**src/rtl/counter_pkg.sv**
```systemverilog
// Shared definitions for the modulo counter family: overflow-policy encodings
// and the elaboration-time parameter legality check.
package counter_pkg;

    localparam int MODE_WRAP = 0;
    localparam int MODE_SAT  = 1;

    // The modulus may span the full 2^WIDTH range, so the bound is evaluated in 64 bits.
    function automatic bit params_ok(input int width, input int modulus,
                                     input int rst_val, input int mode);
        longint span;
        span = longint'(1) << width;
        return (width >= 1) && (modulus >= 2) && (longint'(modulus) <= span) &&
               (rst_val >= 0) && (rst_val < modulus) &&
               ((mode == MODE_WRAP) || (mode == MODE_SAT));
    endfunction

endpackage

```
**src/rtl/mod_counter_ld_if.sv**
```systemverilog
// Control/status bundle of the loadable modulo counter; the master drives the
// controls, the counter (slave) returns the count and its flags.
interface mod_counter_ld_if #(
    parameter int WIDTH = 5
);
    logic             en;
    logic             up_dn;
    logic             clr;
    logic             ld;
    logic [WIDTH-1:0] ld_val;
    logic [WIDTH-1:0] out;
    logic             tc;
    logic             wrap;
    logic             sat;

    modport master (
        output en, up_dn, clr, ld, ld_val,
        input  out, tc, wrap, sat
    );

    modport slave (
        input  en, up_dn, clr, ld, ld_val,
        output out, tc, wrap, sat
    );
endinterface

```
**src/rtl/mod_counter_next.sv**
```systemverilog
// Combinational next-value selection for mod_counter_ld: clear, clamped load,
// up/down step with wrap or saturating hold. Holds no state.
module mod_counter_next
    import counter_pkg::*;
#(
    parameter int WIDTH    = 5,
    parameter int MOD      = 32,
    parameter int SATURATE = MODE_WRAP,
    parameter int RST_VAL  = 0
) (
    input  logic [WIDTH-1:0] cur,
    input  logic             en,
    input  logic             up_dn,
    input  logic             clr,
    input  logic             ld,
    input  logic [WIDTH-1:0] ld_val,
    output logic [WIDTH-1:0] nxt,
    output logic             wrap_evt,
    output logic             sat_evt,
    output logic             flags_clr
);
    // One extra bit keeps MOD = 2^WIDTH representable so the limit compare cannot alias.
    localparam logic [WIDTH:0]   MOD_EXT   = (WIDTH+1)'(MOD);
    localparam logic [WIDTH:0]   LIMIT_EXT = (WIDTH+1)'(MOD - 1);
    localparam logic [WIDTH-1:0] LIMIT     = WIDTH'(MOD - 1);
    localparam logic [WIDTH-1:0] CLR_VAL   = WIDTH'(RST_VAL);
    localparam bit               SAT_MODE  = (SATURATE == MODE_SAT);

    logic [WIDTH:0] cur_ext;
    logic [WIDTH:0] ld_ext;

    assign cur_ext = {1'b0, cur};
    assign ld_ext  = {1'b0, ld_val};

    // NOTE: every output gets a default before any branch so no latch is inferred.
    always_comb begin
        nxt       = cur;
        wrap_evt  = 1'b0;
        sat_evt   = 1'b0;
        flags_clr = 1'b0;

        if (clr) begin
            nxt       = CLR_VAL;
            flags_clr = 1'b1;
        end else if (ld) begin
            nxt       = (ld_ext < MOD_EXT) ? ld_val : LIMIT;
            flags_clr = 1'b1;
        end else if (en) begin
            if (up_dn) begin
                if (cur_ext >= LIMIT_EXT) begin
                    if (SAT_MODE) begin
                        nxt     = LIMIT;
                        sat_evt = 1'b1;
                    end else begin
                        nxt      = '0;
                        wrap_evt = 1'b1;
                    end
                end else begin
                    nxt = WIDTH'(cur_ext + (WIDTH+1)'(1));
                end
            end else begin
                if (cur == '0) begin
                    if (SAT_MODE) begin
                        nxt     = '0;
                        sat_evt = 1'b1;
                    end else begin
                        nxt      = LIMIT;
                        wrap_evt = 1'b1;
                    end
                end else begin
                    nxt = WIDTH'(cur_ext - (WIDTH+1)'(1));
                end
            end
        end
    end
endmodule

```
**src/rtl/mod_counter_ld.sv**
```systemverilog
// Loadable up/down modulo counter with wrap or saturate policy, registered
// wrap pulse and sticky saturation flag, and a combinational cascade tc.
module mod_counter_ld
    import counter_pkg::*;
#(
    parameter int WIDTH    = 5,
    parameter int MOD      = 32,
    parameter int SATURATE = MODE_WRAP,
    parameter int RST_VAL  = 0
) (
    input  logic            clk,
    input  logic            RST,
    mod_counter_ld_if.slave bus
);
    localparam logic [WIDTH-1:0] LIMIT     = WIDTH'(MOD - 1);
    localparam logic [WIDTH-1:0] RESET_VAL = WIDTH'(RST_VAL);

    if (!params_ok(WIDTH, MOD, RST_VAL, SATURATE)) begin : g_param_check
        $error("mod_counter_ld: illegal WIDTH/MOD/RST_VAL/SATURATE combination");
    end

    logic [WIDTH-1:0] out_q;
    logic             wrap_q;
    logic             sat_q;
    logic [WIDTH-1:0] nxt;
    logic             wrap_evt;
    logic             sat_evt;
    logic             flags_clr;

    mod_counter_next #(
        .WIDTH    (WIDTH),
        .MOD      (MOD),
        .SATURATE (SATURATE),
        .RST_VAL  (RST_VAL)
    ) u_next (
        .cur       (out_q),
        .en        (bus.en),
        .up_dn     (bus.up_dn),
        .clr       (bus.clr),
        .ld        (bus.ld),
        .ld_val    (bus.ld_val),
        .nxt       (nxt),
        .wrap_evt  (wrap_evt),
        .sat_evt   (sat_evt),
        .flags_clr (flags_clr)
    );

    // NOTE: state registers use non-blocking assignments so every flop samples pre-edge values.
    always_ff @(posedge clk) begin
        if (RST) begin
            out_q  <= RESET_VAL;
            wrap_q <= 1'b0;
            sat_q  <= 1'b0;
        end else begin
            out_q  <= nxt;
            wrap_q <= wrap_evt;
            sat_q  <= flags_clr ? 1'b0 : (sat_q | sat_evt);
        end
    end

    // Terminal count is unregistered so a cascaded stage can step on the same edge.
    assign bus.tc   = bus.en & ((bus.up_dn & (out_q == LIMIT)) |
                                (~bus.up_dn & (out_q == '0)));
    assign bus.out  = out_q;
    assign bus.wrap = wrap_q;
    assign bus.sat  = sat_q;
endmodule

```
**src/flat_wrapper.sv**
```systemverilog
// flat-port wrapper written by rule: the top's interface ports become plain ports
module mod_counter_ld_flat import counter_pkg::*;
#(
    parameter int WIDTH    = 5,
    parameter int MOD      = 32,
    parameter int SATURATE = MODE_WRAP,
    parameter int RST_VAL  = 0
)
  (clk, RST, bus_en, bus_up_dn, bus_clr, bus_ld, bus_ld_val, bus_out, bus_tc, bus_wrap, bus_sat);
  mod_counter_ld_if #(.WIDTH(WIDTH)) bus_i ();
  input  logic clk;
  input  logic RST;
  input wire logic [$bits(bus_i.en)-1:0] bus_en;
  input wire logic [$bits(bus_i.up_dn)-1:0] bus_up_dn;
  input wire logic [$bits(bus_i.clr)-1:0] bus_clr;
  input wire logic [$bits(bus_i.ld)-1:0] bus_ld;
  input wire logic [$bits(bus_i.ld_val)-1:0] bus_ld_val;
  output wire logic [$bits(bus_i.out)-1:0] bus_out;
  output wire logic [$bits(bus_i.tc)-1:0] bus_tc;
  output wire logic [$bits(bus_i.wrap)-1:0] bus_wrap;
  output wire logic [$bits(bus_i.sat)-1:0] bus_sat;
  assign bus_i.en = bus_en;
  assign bus_i.up_dn = bus_up_dn;
  assign bus_i.clr = bus_clr;
  assign bus_i.ld = bus_ld;
  assign bus_i.ld_val = bus_ld_val;
  assign bus_out = bus_i.out;
  assign bus_tc = bus_i.tc;
  assign bus_wrap = bus_i.wrap;
  assign bus_sat = bus_i.sat;
  mod_counter_ld #(.WIDTH(WIDTH), .MOD(MOD), .SATURATE(SATURATE), .RST_VAL(RST_VAL)) u_core (.clk(clk), .RST(RST), .bus(bus_i));
endmodule
```
**config.mk**
```make
export PLATFORM = ihp-sg13g2
export DESIGN_NAME = mod_counter_ld_flat
export DESIGN_NICKNAME = d
export VERILOG_FILES = /design/src/rtl/counter_pkg.sv /design/src/rtl/mod_counter_ld_if.sv /design/src/rtl/mod_counter_next.sv /design/src/rtl/mod_counter_ld.sv /design/src/flat_wrapper.sv
export SDC_FILE = /design/constraint.sdc
export NUM_CORES = 1
export LEC_CHECK = 0
export CORE_AREA = 18 18 81 84
export CTS_CLUSTER_SIZE = 4
export DETAILED_ROUTE_END_ITERATION = 6
export DIE_AREA = 0 0 99 102
export DONT_BUFFER_PORTS = 1
export PLACE_DENSITY = 0.4
export SYNTH_ARGS = -nofsm -noshare
export SYNTH_HDL_FRONTEND = slang
export SYNTH_SLANG_ARGS = --single-unit
```
**constraint.sdc**
```tcl
create_clock -name clk -period 1.15 [get_ports clk]
set_clock_uncertainty 0.05 [all_clocks]
set_input_delay 0.23 -clock clk [delete_from_list [all_inputs] [get_ports clk]]
set_output_delay 0.23 -clock clk [all_outputs]
set_load 0.005 [all_outputs]
```
**ihp-sg13g2_excerpts/config.mk**
```make
# From ihp-sg13g2/config.mk (excerpt)
# A value set with ?= is a default, which the design's own settings replace.
export DONT_USE_CELLS += \
sg13g2_lgcp_1 \
sg13g2_sighold \
sg13g2_slgcp_1 \
sg13g2_dfrbp_2
export CORE_MARGIN ?= 17.5
export PLACE_DENSITY ?= 0.65
export MIN_ROUTING_LAYER    ?= Metal2
export MAX_ROUTING_LAYER    ?= Metal5
```
**ihp-sg13g2_excerpts/tech.lef**
```lef
# From ihp-sg13g2/lef/sg13g2_tech.lef (excerpt)
LAYER Metal1
  TYPE ROUTING ;
  DIRECTION HORIZONTAL ;
  PITCH 0.42 ;
  WIDTH 0.16 ;
END Metal1
LAYER Metal2
  TYPE ROUTING ;
  DIRECTION VERTICAL ;
  PITCH 0.48 ;
  WIDTH 0.20 ;
END Metal2
LAYER Metal3
  TYPE ROUTING ;
  DIRECTION HORIZONTAL ;
  PITCH 0.42 ;
  WIDTH 0.20 ;
END Metal3
LAYER Metal4
  TYPE ROUTING ;
  DIRECTION VERTICAL ;
  PITCH 0.48 ;
  WIDTH 0.20 ;
END Metal4
LAYER Metal5
  TYPE ROUTING ;
  DIRECTION HORIZONTAL ;
  PITCH 0.42 ;
  WIDTH 0.20 ;
END Metal5
# From ihp-sg13g2/lef/sg13g2_stdcell.lef (excerpt)
SITE CoreSite
  CLASS CORE ;
  SIZE 0.48 BY 3.78 ;
END CoreSite
```
**ihp-sg13g2_excerpts/setRC.tcl**
```tcl
# From ihp-sg13g2/setRC.tcl (excerpt)
# kohm/um and pF/um, for estimates until the routed wires are extracted.
set_layer_rc -layer Metal2 -resistance 2.53519E-03 -capacitance 1.69121E-04
set_layer_rc -layer Metal3 -resistance 1.54329E-03 -capacitance 1.82832E-04
set_layer_rc -layer Metal4 -resistance 6.31424E-04 -capacitance 1.66454E-04
set_layer_rc -layer Metal5 -resistance 6.84051E-04 -capacitance 8.57431E-05
set_wire_rc -signal -resistance 2.07259E-03 -capacitance 1.73072E-04
set_wire_rc -clock -resistance 2.48603E-03 -capacitance 1.44812E-04
```
**ihp-sg13g2_excerpts/cells.lib**
```liberty
/* Excerpt of the cell library that the flow read, with its values unchanged. Cells: for some kinds
   of gate, the type with the most instances after synthesis (run 1). Some cells of the worst setup
   path after layout (run 1) are included. Some of that path's arcs have their delay table, with
   only the index points near the path's slews and loads. Further tables are examples, with their
   first few index points only. Everything else is left out. */
/* ihp-sg13g2/lib/sg13g2_stdcell_typ_1p20V_25C.lib */
library (sg13g2_stdcell_typ_1p20V_25C) {
  delay_model : table_lookup;
  capacitive_load_unit (1,pf);
  leakage_power_unit : "1pW";
  time_unit : "1ns";
  voltage_unit : "1V";
  input_threshold_pct_fall : 50;
  input_threshold_pct_rise : 50;
  nom_temperature : 25;
  nom_voltage : 1.2;
  output_threshold_pct_fall : 50;
  output_threshold_pct_rise : 50;
  slew_lower_threshold_pct_fall : 20;
  slew_lower_threshold_pct_rise : 20;
  slew_upper_threshold_pct_fall : 80;
  slew_upper_threshold_pct_rise : 80;
  operating_conditions (sg13g2_stdcell_typ_1p20V_25C) {
    process : 1;
    temperature : 25;
    voltage : 1.2;
  }
  power_lut_template (POWER_7x7ds1) {
    variable_1 : input_transition_time;
    variable_2 : total_output_net_capacitance;
  }
  lu_table_template (TIMING_DELAY_7x7ds1) {
    variable_1 : input_net_transition;
    variable_2 : total_output_net_capacitance;
  }
  power_lut_template (passive_POWER_7x1ds1) {
    variable_1 : input_transition_time;
  }
  cell (sg13g2_a21oi_1) {
    area : 9.072;
    cell_leakage_power : 114.477;
    pin (Y) {
      direction : "output";
      function : "!((A1*A2)+B1)";
    }
    pin (A1) {
      direction : "input";
      capacitance : 0.00301392;
    }
    pin (A2) {
      direction : "input";
      capacitance : 0.00304949;
    }
    pin (B1) {
      direction : "input";
      capacitance : 0.00287829;
    }
  }
  cell (sg13g2_a21oi_2) {
    area : 14.5152;
    pin (Y) {
      direction : "output";
      function : "!((A1*A2)+B1)";
      timing () {
        related_pin : "A1";
        timing_sense : negative_unate;
        timing_type : combinational;
        cell_rise (TIMING_DELAY_7x7ds1) {
          index_1 ("0.0186, 0.0966");
          index_2 ("0.001, 0.0468");
          values ( \
            "0.0426892, 0.17852", \
            "0.0672979, 0.210893" \
          );
        }
      }
    }
    pin (A1) {
      direction : "input";
      capacitance : 0.00581304;
    }
    pin (A2) {
      direction : "input";
      capacitance : 0.00608028;
    }
    pin (B1) {
      direction : "input";
      capacitance : 0.00564011;
    }
  }
  cell (sg13g2_and3_1) {
    area : 12.7008;
    pin (X) {
      direction : "output";
      function : "(A*B*C)";
      timing () {
        related_pin : "B";
        timing_sense : positive_unate;
        timing_type : combinational;
        cell_rise (TIMING_DELAY_7x7ds1) {
          index_1 ("0.0186, 0.0966, 0.174, 0.3294");
          index_2 ("0.001, 0.0234");
          values ( \
            "0.0991048, 0.174572", \
            "0.129781, 0.205969", \
            "0.152556, 0.230409", \
            "0.186527, 0.267492" \
          );
        }
      }
    }
    pin (A) {
      direction : "input";
      capacitance : 0.00253572;
    }
    pin (B) {
      direction : "input";
      capacitance : 0.00251441;
    }
    pin (C) {
      direction : "input";
      capacitance : 0.00252248;
    }
  }
  cell (sg13g2_dfrbpq_1) {
    area : 48.9888;
    cell_leakage_power : 510.516;
    pin (Q) {
      direction : "output";
      function : "IQ";
      timing () {
        related_pin : "CLK";
        timing_sense : non_unate;
        timing_type : rising_edge;
        cell_rise (TIMING_DELAY_7x7ds1) {
          index_1 ("0.0186, 0.0966, 0.174");
          index_2 ("0.001, 0.0234, 0.039, 0.0648");
          values ( \
            "0.156312, 0.221556, 0.264872, 0.336742", \
            "0.193883, 0.259702, 0.303134, 0.374646", \
            "0.219552, 0.28525, 0.328671, 0.400172" \
          );
        }
      }
    }
    pin (CLK) {
      direction : "input";
      capacitance : 0.00276968;
      internal_power () {
        rise_power (passive_POWER_7x1ds1) {
          index_1 ("0.0186, 0.0966, 0.174");
          values ( \
            "0.0110468, 0.0106605, 0.0106869" \
          );
        }
      }
    }
    pin (D) {
      direction : "input";
      capacitance : 0.00141962;
    }
    pin (RESET_B) {
      direction : "input";
      capacitance : 0.00508666;
    }
    ff (IQ,IQN) {
      clear : "RESET_B'";
      clocked_on : "CLK";
      next_state : "D";
    }
  }
  cell (sg13g2_nand3_1) {
    area : 9.072;
    pin (Y) {
      direction : "output";
      function : "!(A*B*C)";
      timing () {
        related_pin : "B";
        timing_sense : negative_unate;
        timing_type : combinational;
        cell_fall (TIMING_DELAY_7x7ds1) {
          index_1 ("0.0186, 0.0966");
          index_2 ("0.001, 0.0234, 0.039");
          values ( \
            "0.0533148, 0.188643, 0.281644", \
            "0.0793009, 0.223065, 0.316535" \
          );
        }
      }
    }
    pin (A) {
      direction : "input";
      capacitance : 0.00287977;
    }
    pin (B) {
      direction : "input";
      capacitance : 0.00300949;
    }
    pin (C) {
      direction : "input";
      capacitance : 0.00297917;
    }
  }
  cell (sg13g2_nor2_1) {
    area : 7.2576;
    cell_leakage_power : 82.9235;
    pin (Y) {
      direction : "output";
      function : "!(A+B)";
    }
    pin (A) {
      direction : "input";
      capacitance : 0.00304068;
    }
    pin (B) {
      direction : "input";
      capacitance : 0.00291906;
    }
  }
  cell (sg13g2_o21ai_1) {
    area : 9.072;
    cell_leakage_power : 126.64;
    pin (Y) {
      direction : "output";
      function : "!((A1+A2)*B1)";
      internal_power () {
        related_pin : "B1";
        rise_power (POWER_7x7ds1) {
          index_1 ("0.0186, 0.0966, 0.174");
          index_2 ("0.001, 0.0234, 0.039");
          values ( \
            "0.00172614, 0.00224959, 0.00224182", \
            "0.00156982, 0.00200902, 0.00204874", \
            "0.00172095, 0.00186158, 0.00200056" \
          );
        }
      }
    }
    pin (A1) {
      direction : "input";
      capacitance : 0.00337155;
    }
    pin (A2) {
      direction : "input";
      capacitance : 0.0033406;
    }
    pin (B1) {
      direction : "input";
      capacitance : 0.00320963;
    }
  }
}
```
Cells and area after synthesis (run 1), for the excerpt's cell types:

Cells by type
* dfrbpq_1: number 6, total area 293.9 µm²
* o21ai_1: number 6, total area 54.4 µm²
* a21oi_1: number 4, total area 36.3 µm²
* nor2_1: number 4, total area 29.0 µm²
* and3_1: number 2, total area 25.4 µm²
* nand3_1: number 2, total area 18.1 µm²
* a21oi_2: number 1, total area 14.5 µm²
* types not in the excerpt (14): number 21, total area 226.8 µm²
* all cells: number 46, total area 698.5 µm²

Cell delays on the worst setup path of the routed design (run 1):

Extracted parasitics: loads include the wires, and delays are computed at the effective capacitance, not at the whole load.

* kind: register to output
* launch clock arrival: 0.1421 ns

Arc by arc
* dfrbpq_1: arc CLK->Q, edges rise->rise, input wire delay 0.0000 ns, input slew 0.0375 ns, output load 0.0320 pF, cell delay 0.2547 ns, output arrival 0.3968 ns
* and3_1: arc B->X, edges rise->rise, input wire delay 0.0002 ns, input slew 0.1353 ns, output load 0.0135 pF, cell delay 0.1842 ns, output arrival 0.5812 ns
* nand3_1: arc B->Y, edges rise->fall, input wire delay 0.0001 ns, input slew 0.0719 ns, output load 0.0071 pF, cell delay 0.1093 ns, output arrival 0.6905 ns
* a21oi_2: arc A1->Y, edges fall->rise, input wire delay 0.0000 ns, input slew 0.0890 ns, output load 0.0126 pF, cell delay 0.1009 ns, output arrival 0.7914 ns

* data arrival time: 0.7917 ns
* data required time: 0.8700 ns
* setup slack: 0.0783 ns

==> qor.txt, run 1 <==
status -> finished, final reports clean
Synth warnings -> 1
Inst Count DP -> 51
DR pass1 iterations -> 2
Initial DRC Count -> 13
Routed WL -> 1446 um
vias per inst -> 5.148
Seq/Total Area, Yosys -> 0.4208
Power Total -> 0.4373 mW
vias in the first global route -> 320
Register Area -> 293.9 sq um
share of cells above drive strength 1 -> 0.09259
CTS tree -> done
final setup fails -> 0
arrival time at the worst endpoint -> 790 ps
maximum VDD drop -> 0.002692 V
fin crit period -> 1072 ps
Die Area -> 10,100 sq um
Final nets -> 67
design area -> 762.0 sq um
fillers -> 301
Worst-Skew Late Latency -> 140 ps
Yosys cell types -> 21
pin count of the biggest net entering global routing -> 8
number of H-tree levels -> 1
reg2reg end -> u_core.bus.out[4]
Finished Layout Cells -> 54
dpl ws -> 197.8 ps
Vert. Die Dim -> 102 um
Peak Freq -> 0.9331 GHz
# diodes -> 0
Metal2 Use GR -> 0.04843
final hold violation count -> 0
Yosys top cell area share -> 0.4208
required time of the critical path -> 870 ps
Total GRT Usage -> 0.02253
buffer levels on the longest clock path -> 2
Metal3 wire length -> 760 um
Num CTS Buffers -> 3
Metal3 Use GR -> 0.04199
max-cap viol count -> 0
hold-fix buffers at CTS -> 0
Worst R2R Start -> u_core.bus.out[1]
postcts setup bufs -> 0
Critical Path Sink -> bus_tc
Metal2 Wirelength -> 686 um
RSZ-0062 raised after global routing -> false
Chip Width -> 99 um
pins over their fanout limit -> 0
Initial Util -> 0.1742
layer carrying the most global-route usage -> Metal2
nature of the critical path startpoint -> flip-flop
CTS root buf -> buf_2
Setup WS post-layout -> 78.32 ps
Metal4 Usage GRT -> 0
CP Capture Type -> output port
Post-DRT Antenna Nets -> 0
multi-input logic area -> 366.5 sq um
post-cts sizing count -> 0
final core utilization -> 0.1900
largest area contributor in the netlist -> dfrbpq_1
power per cell area -> 573.8 nW/um^2
hold crit path type -> input pin to flip-flop
max_slew headroom -> 0.9012
grt total ovfl -> 0
standard-cell rows -> 17
Hold Slack -> 165.4 ps
clock sinks -> 6
Setup TNS Final -> 0 ps
IO buf count -> 0
most used flip-flop cell after synthesis -> dfrbpq_1
Leak Pwr -> 202.0 nW
Vias -> 278
Boundary Pins -> 19
Tapcells -> 0
core area -> 4010 sq um
global-route wire length before repair -> 2260 um
Worst Tran Pin Value -> 247.7 ps
detailed-placement wirelength estimate -> 1255 um
area grow syn2layout -> 9.091%
gpl congestion -> 0.4904
syn avg cell area -> 15.19 sq um
Final Max Slew Viols -> 0
register bit total from synthesis -> 6
Worst Path Max Fanout -> 6
reg2reg path depth -> 4
Area contributors post-synth -> dfrbpq_1 (42%), o21ai_1 (7.8%), xnor2_1 (6.2%)
initial antenna violation count -> 0
R2R Setup Slk -> 190 ps
most instantiated cells after synthesis -> dfrbpq_1 (6), o21ai_1 (6), a21oi_1 (4), nor2_1 (4)
Post-Syn Instances -> 46
DRC -> 0
period utilization -> 0.9319
Metal4 WL -> 0 um
placed cell area -> 734.8 sq um
Critical Path Start -> u_core.bus.out[1]
clock slew at reported path FFs -> 40 ps
critical path class -> flip-flop to output port
Avg WL per Cell -> 26.78 um
Post-Syn Area -> 698.5 sq um
cells by family after synthesis:
logic type      synth area share
simple gates              0.2546
compound gates            0.1662
flops                     0.4208
xor+xnor                  0.1039
buf+inv                  0.03377
other cells              0.02078
registers in the layout, indices dropped and copies added (netlist names):
register and cells:
u_core.bus.out 5, u_core.bus.wrap 1
final cells by class:
type,instances,area share
Clock buffer,3,0.03571
Inverter,3,0.02143
Multi-Input combinational cell,34,0.4810
Sequential cell,6,0.3857
Tie cell,7,0.06667
Timing Repair Buffer,1,0.009524
worst min-delay path by stage:
stage | start | endpoint | cells past startpoint
6_report | bus_ld_val[1] | u_core.bus.out[1] | 2
5_1_grt | bus_ld_val[3] | u_core.bus.out[3] | 2
4_1_cts | bus_ld_val[1] | u_core.bus.out[1] | 2
2_1_floorplan | u_core.bus.out[3] | u_core.bus.out[3] | 2
3_3_place_gp | bus_ld_val[2] | u_core.bus.out[2] | 2
3_5_place_dp | bus_ld_val[1] | u_core.bus.out[1] | 2
placed cells by master (no fill, tap or decap):
cell / netlist / final
dfrbpq_1: 6 / 6
a22oi_1: 1 / 1
buf_2: 0 / 3
tielo: 1 / 1
nand4_1: 1 / 1
o21ai_1: 6 / 6
buf_1: 1 / 1
nand2b_1: 1 / 1
xnor2_1: 3 / 3
and3_1: 2 / 2
nor3_2: 1 / 1
tiehi: 1 / 6
nand3_1: 2 / 2
or4_1: 2 / 2
a21oi_1: 4 / 4
a21oi_2: 1 / 1
and4_1: 1 / 1
inv_1: 3 / 3
nand2_1: 1 / 1
xor2_1: 2 / 2
and2_1: 2 / 2
nor2_1: 4 / 4
critical path, cell delays in order, from the launching register on:
cell and delay, ps:
dfrbpq_1 250, and3_1 180, nand3_1 110, a21oi_2 100
routing by layer:
layer / vias up / share of wire
Metal1: 174 / -
Metal2: 104 / 0.47
Metal3: 0 / 0.53
Metal4: 0 / 0
Metal5: - / 0
report_power, final:
part / internal [mW] / switching (mW)
clock network: 0.0511 / 0.0447
registers: 0.293 / 0.00803
logic: 0.0175 / 0.0229
No activity file was read; power rests on OpenSTA's default activity.
==> run 2, diff against run 1 <==
- ABC_AREA: not set -> 1
- PLACE_DENSITY: 0.4 -> 0.43
==> qor.txt, run 2 <==
required time of the critical path -> 870 ps (about the same)
postcts setup bufs -> 0 (unchanged)
Chip Width -> 99 um (unchanged)
Yosys cell types -> 21 (unchanged)
maximum VDD drop -> 0.002535 V (-5.8%)
# diodes -> 0 (unchanged)
largest area contributor in the netlist -> dfrbpq_1
pins over their fanout limit -> 0 (unchanged)
Routed WL -> 1761 um (+22%)
Power Total -> 0.4503 mW (+3.0%)
CTS tree -> done
grt total ovfl -> 0 (unchanged)
final core utilization -> 0.2068 (+0.01674)
CP max-delay cell -> dfrbpq_2
status -> finished, final reports clean
Initial Util -> 0.1946 (+0.02036)
max_slew headroom -> 0.9042 (+0.002956)
initial antenna violation count -> 0 (unchanged)
dpl ws -> 201.5 ps (+3.637 ps)
fin crit period -> 1058 ps (-13.37 ps)
Compound-Gate Fraction of Synth Area -> 0.1440 (-0.02217)
Num CTS Buffers -> 3 (unchanged)
Seq/Total Area, Yosys -> 0.3768 (-0.04398)
Peak Freq -> 0.9449 GHz (+1.3%)
syn avg cell area -> 12.58 sq um (-17%)
Hold Slack -> 154.7 ps (-10.66 ps)
Synth warnings -> 1 (unchanged)
arrival time at the worst endpoint -> 780 ps (about the same)
post-synthesis xor/xnor area fraction -> 0.01861 (-0.08529)
DRC -> 0 (unchanged)
Tapcells -> 0 (unchanged)
Worst Path Max Fanout -> 6 (unchanged)
Post-Syn Area -> 780.2 sq um (+12%)
clock slew at reported path FFs -> 40 ps (about the same)
share of cells above drive strength 1 -> 0.1765 (+0.08388)
Setup WS post-layout -> 91.69 ps (+13.37 ps)
max-cap viol count -> 0 (unchanged)
nature of the critical path startpoint -> flip-flop
Yosys top cell area share -> 0.3768 (-0.04398)
Worst Tran Pin Value -> 240.3 ps (-7.413 ps)
register bit total from synthesis -> 6 (unchanged)
period utilization -> 0.9203 (-0.01163)
clock sinks -> 6 (unchanged)
IO buf count -> 0 (unchanged)
standard-cell rows -> 17 (unchanged)
count leader, synth -> nand2_1
CTS root buf -> buf_2
Post-DRT Antenna Nets -> 0 (unchanged)
buffer levels on the longest clock path -> 2 (unchanged)
number of H-tree levels -> 1 (unchanged)
Worst Path Buf+Inv -> 0 (unchanged)
Leak Pwr -> 195.8 nW (-3.0%)
Worst-Skew Late Latency -> 150 ps (about the same)
post-synthesis mux area share -> 0 (unchanged)
RSZ-0062 raised after global routing -> false
Vias -> 397 (+43%)
Die Area -> 10,100 sq um (unchanged)
critical path class -> flip-flop to output port
gpl congestion -> 0.5204 (+6.1%)
Boundary Pins -> 19 (unchanged)
global-route wire length before repair -> 2736 um (+21%)
hold crit path type -> input pin to flip-flop
Final Max Slew Viols -> 0 (unchanged)
Total GRT Usage -> 0.02712 (+0.004589)
vias in the first global route -> 417 (+30%)
detailed-placement wirelength estimate -> 1436 um (+14%)
simple-gate share of the synthesized area -> 0.3652 (+0.1106)
worst path cell trace -> nor2_2, nand3_1, and2_1, nor3_2
Avg WL per Cell -> 25.90 um (-3.3%)
slowest stage delay, CP -> 220 ps (-30 ps)
Area contributors post-synth -> dfrbpq_1 (38%), nand2_1 (11%), nand3_1 (8.1%)
family with the most delay on the worst path -> simple AND/OR/NAND/NOR gates
Initial DRC Count -> 48 (+35)
CP Capture Type -> output port
commonest non-fill, non-tap cell in the layout -> nand2_1
largest family of logic cells by synthesized area -> simple AND/OR/NAND/NOR gates
DR pass1 iterations -> 2 (unchanged)
core area -> 4010 sq um (unchanged)
pin count of the biggest net entering global routing -> 10 (+2)
Post-Syn Instances -> 62 (+35%)
power per cell area -> 543.0 nW/um^2 (-5.4%)
most instantiated cells after synthesis -> nand2_1 (12), inv_1 (7), nand3_1 (7)
commonest non-fill, non-tap cells in the layout -> nand2_1 (12), inv_1 (7), nand3_1 (7)
post-cts sizing count -> 0 (unchanged)
vias per inst -> 5.838 (+13%)
most used flip-flop cell after synthesis -> dfrbpq_1
area grow syn2layout -> 6.279%
Vert. Die Dim -> 102 um (unchanged)
final hold violation count -> 0 (unchanged)
hold-fix buffers at CTS -> 0 (unchanged)
Setup TNS Final -> 0 ps (unchanged)
Largest register FFs -> 5 (unchanged)
final setup fails -> 0 (unchanged)
Final nets -> 81 (+21%)
## run 2: cell count changes after synthesis, sizes merged, moves of 3 or more
cell	change
nand2	+12
nand3	+5
o21ai	-5
inv	+4
a22oi	+3
nor2	+3
## run 2: worst reg2reg max path: stages (launching register included)
cell      delay, ps
dfrbpq_2        220
nor2_2           70
nand3_1         120
and2_1          110
nor3_2          110
and2_1          110
## run 2: logic make-up after synthesis
kind of cell	after synthesis
other	2
AOI/OAI and AO/OA	11
DFF	6
buffers and inverters	9
and+or+nand+nor	33
xor gates and xnor gates	1
## run 2: path summary, 6_finish.rpt
| kind | startpoint | endpoint | slack [ps] | cells after the start |
|---|---|---|---|---|
| worst max-delay path | u_core.bus.out[0] | bus_tc | 90 | 4 |
| worst min-delay path | bus_ld | u_core.bus.wrap | 150 | 2 |
| worst max register to register | u_core.bus.out[0] | u_core.bus.wrap | 250 | 5 |
| worst min register to register | u_core.bus.out[4] | u_core.bus.out[4] | 350 | 2 |
## run 2: metal layers
metal   vias up  global-route usage  wire, um
Metal4        0                   0        27
Metal1      213                   -         -
Metal2      180             0.07146      1015
Metal3        4             0.04013       717
Metal5        -                   0         0
## run 2: cell type report
type	instances	area (sq um)
inverter	7	38.10
multi-input combinational	45	411.9
tie	7	50.80
clock buffer	3	27.22
sequential	6	301.2
fill	309	3181
## run 2: stage by stage
stage               instance area, sq um  instances
floorplan                          816.5         67
global placement                   794.7         65
detailed placement                 794.7         65
CTS                                821.9         68
global route                       829.2         68
finish                             829.2         68
## run 2: power breakdown
part / internal [mW] / total (mW) / switching (mW)
Clock: 0.0513 / 0.102 / 0.0509
Sequential: 0.293 / 0.302 / 0.00838
Combinational: 0.0185 / 0.0462 / 0.0276
Total: 0.363 / 0.450 / 0.0869
==> run 3, diff against run 2 <==
- BUFFER_PORTS_ARGS: not set -> -buffer_cell sg13g2_buf_2
- DONT_BUFFER_PORTS: 1 -> not set
- PLACE_DENSITY: 0.43 -> 0.48
- RECOVER_POWER: not set -> 25
==> qor.txt, run 3 (synthesis results as in run 2) <==
status -> finished, final reports clean
max_slew headroom -> 0.9259 (+0.02178)
arrival time at the worst endpoint -> 840 ps (+60 ps)
global-route wire length before repair -> 2808 um (+2.6%)
P_sw -> 0.09597 mW (+10%)
hold crit path type -> input pin to flip-flop
required time of the critical path -> 870 ps (about the same)
max-cap viol count -> 0 (unchanged)
hold path start -> bus_ld_val[3]
Die Area -> 10,100 sq um (unchanged)
fin crit period -> 1116 ps (+57.35 ps)
IO buf count -> 17 (+17)
Hold Slack -> 258.1 ps (+103.4 ps)
power per cell area -> 461.0 nW/um^2 (-15%)
detailed-placement wirelength estimate -> 1414 um (-1.6%)
Largest register FFs -> 5 (unchanged)
CP Depth -> 5 (+1)
initial antenna violation count -> 0 (unchanged)
Initial DRC Count -> 14 (-71%)
Num CTS Buffers -> 3 (unchanged)
clock sinks -> 6 (unchanged)
Worst Path Buf+Inv -> 1 (+1)
Setup TNS Final -> 0 ps (unchanged)
Peak Freq -> 0.8963 GHz (-5.1%)
period utilization -> 0.9701 (+0.04987)
Critical Path Sink -> bus_tc
Worst Path Max Fanout -> 6 (unchanged)
core area -> 4010 sq um (unchanged)
final setup fails -> 0 (unchanged)
commonest non-fill, non-tap cell in the layout -> buf_2
Seq pwr share -> 0.630 (-0.040)
Internal -> 0.3797 mW (+4.5%)
Worst R2R Start -> u_core.bus.out[0]
area grow syn2layout -> 32.33%
vias in the first global route -> 468 (+12%)
Initial Util -> 0.1946 (unchanged)
gpl congestion -> 0.4582 (-12%)
final hold violation count -> 0 (unchanged)
worst path cell trace -> nor2_2, nand3_1, and2_1, nor3_2, buf_2
Vias -> 473 (+19%)
CTS root buf -> buf_2
number of H-tree levels -> 1 (unchanged)
Total GRT Usage -> 0.02597 (-0.001147)
buffer levels on the longest clock path -> 2 (unchanged)
commonest non-fill, non-tap cells in the layout -> buf_2 (19), nand2_1 (12), buf_1 (8)
Avg WL per Cell -> 18.74 um (-28%)
maximum VDD drop -> 0.002529 V (-0.25%)
Gate power share -> 0.152 (+0.049)
Tapcells -> 0 (unchanged)
# diodes -> 0 (unchanged)
DRC -> 0 (unchanged)
reg2reg path depth -> 8 (+3)
Routed WL -> 1724 um (-2.1%)
Post-DRT Antenna Nets -> 0 (unchanged)
RSZ-0062 raised after global routing -> true
family with the most delay on the worst path -> simple AND/OR/NAND/NOR gates
share of cells above drive strength 1 -> 0.3043 (+0.1279)
critical path class -> flip-flop to output port
Worst-Skew Late Latency -> 150 ps (about the same)
Vert. Die Dim -> 102 um (unchanged)
standard-cell rows -> 17 (unchanged)
Chip Width -> 99 um (unchanged)
switching part of the total -> 0.2017 (+0.008749)
Final nets -> 105 (+30%)
R2R Setup Slk -> 230 ps (-20 ps)
nature of the critical path startpoint -> flip-flop
CP max-delay cell -> dfrbpq_2
DR pass1 iterations -> 3 (+1)
clock power share -> 0.219 (-0.008)
Final Max Slew Viols -> 0 (unchanged)
Leak Pwr -> 187.9 nW (-4.1%)
vias per inst -> 5.141 (-12%)
Worst Tran Pin Value -> 185.7 ps (-54.62 ps)
CP Capture Type -> output port
reg2reg end -> u_core.bus.out[4]
Critical Path Start -> u_core.bus.out[0]
slowest stage delay, CP -> 210 ps (about the same)
pins over their fanout limit -> 0 (unchanged)
CTS tree -> done
pin count of the biggest net entering global routing -> 7 (-3)
grt total ovfl -> 0 (unchanged)
Boundary Pins -> 19 (unchanged)
clock slew at reported path FFs -> 50 ps (about the same)
run 3: through the flow:
stage	instances	worst slack (ps)	power, mW	instance area, sq um	util
finish	92	34.34	0.4759	1032	0.2575
global route	92	-51.39	0.5029	1032	0.2575
CTS	86	3.301	0.4749	987.0	0.2462
detailed placement	83	113.8	0.3691	956.2	0.2385
global placement	83	126.5	0.3693	956.2	0.2385
floorplan	67	309.6	0.3424	816.5	-
run 3: power by group through the flow:
stage | Combinational (mW) | Clock, mW | Sequential (mW)
6_report | 0.0722 | 0.104 | 0.300
5_1_grt | 0.0831 | 0.119 | 0.300
4_1_cts | 0.0677 | 0.108 | 0.299
3_5_place_dp | 0.0672 | 0 | 0.302
3_3_place_gp | 0.0677 | 0 | 0.302
2_1_floorplan | 0.0419 | 0 | 0.300
run 3: worst reg2reg max path: stages, from the launching register on:
cell,delay [ps]
dfrbpq_2,210
nor2_2,70
nand3_1,130
buf_1,100
nand2_1,30
nand2_1,50
nand2_1,40
nand2_1,50
a21oi_1,70
run 3: worst min-delay path by stage:
stage	to	slack (ps)	cells after the start
detailed placement	u_core.bus.out[4]	330	2
CTS	u_core.bus.out[3]	260	3
floorplan	u_core.bus.out[4]	300	2
global placement	u_core.bus.out[4]	330	2
global route	u_core.bus.out[3]	270	3
finish	u_core.bus.out[3]	260	3
run 3: final cells by class:
cell class	count	area (sq um)
Clock buffer	3	27.22
Multi-Input combinational cell	45	411.9
Fill cell	291	2977
Sequential cell	6	301.2
Inverter	7	38.10
Tie cell	7	50.80
Timing Repair Buffer	24	203.2
run 3: metal layers:
metal	wire (um)	part of all wire	global-route usage	vias up
Metal1	-	-	-	261
Metal2	963	0.56	0.06629	200
Metal3	708	0.41	0.04013	12
Metal4	52	0.030	0	0
Metal5	0	0	0	-
run 3: what timing repair did:
item,CTS,global route
setup buffers,0,6
pin swaps,0,1
setup endpoints to repair,1,1
hold buffers,0,0
hold endpoints to repair,0,0
gates resized for setup,2,2
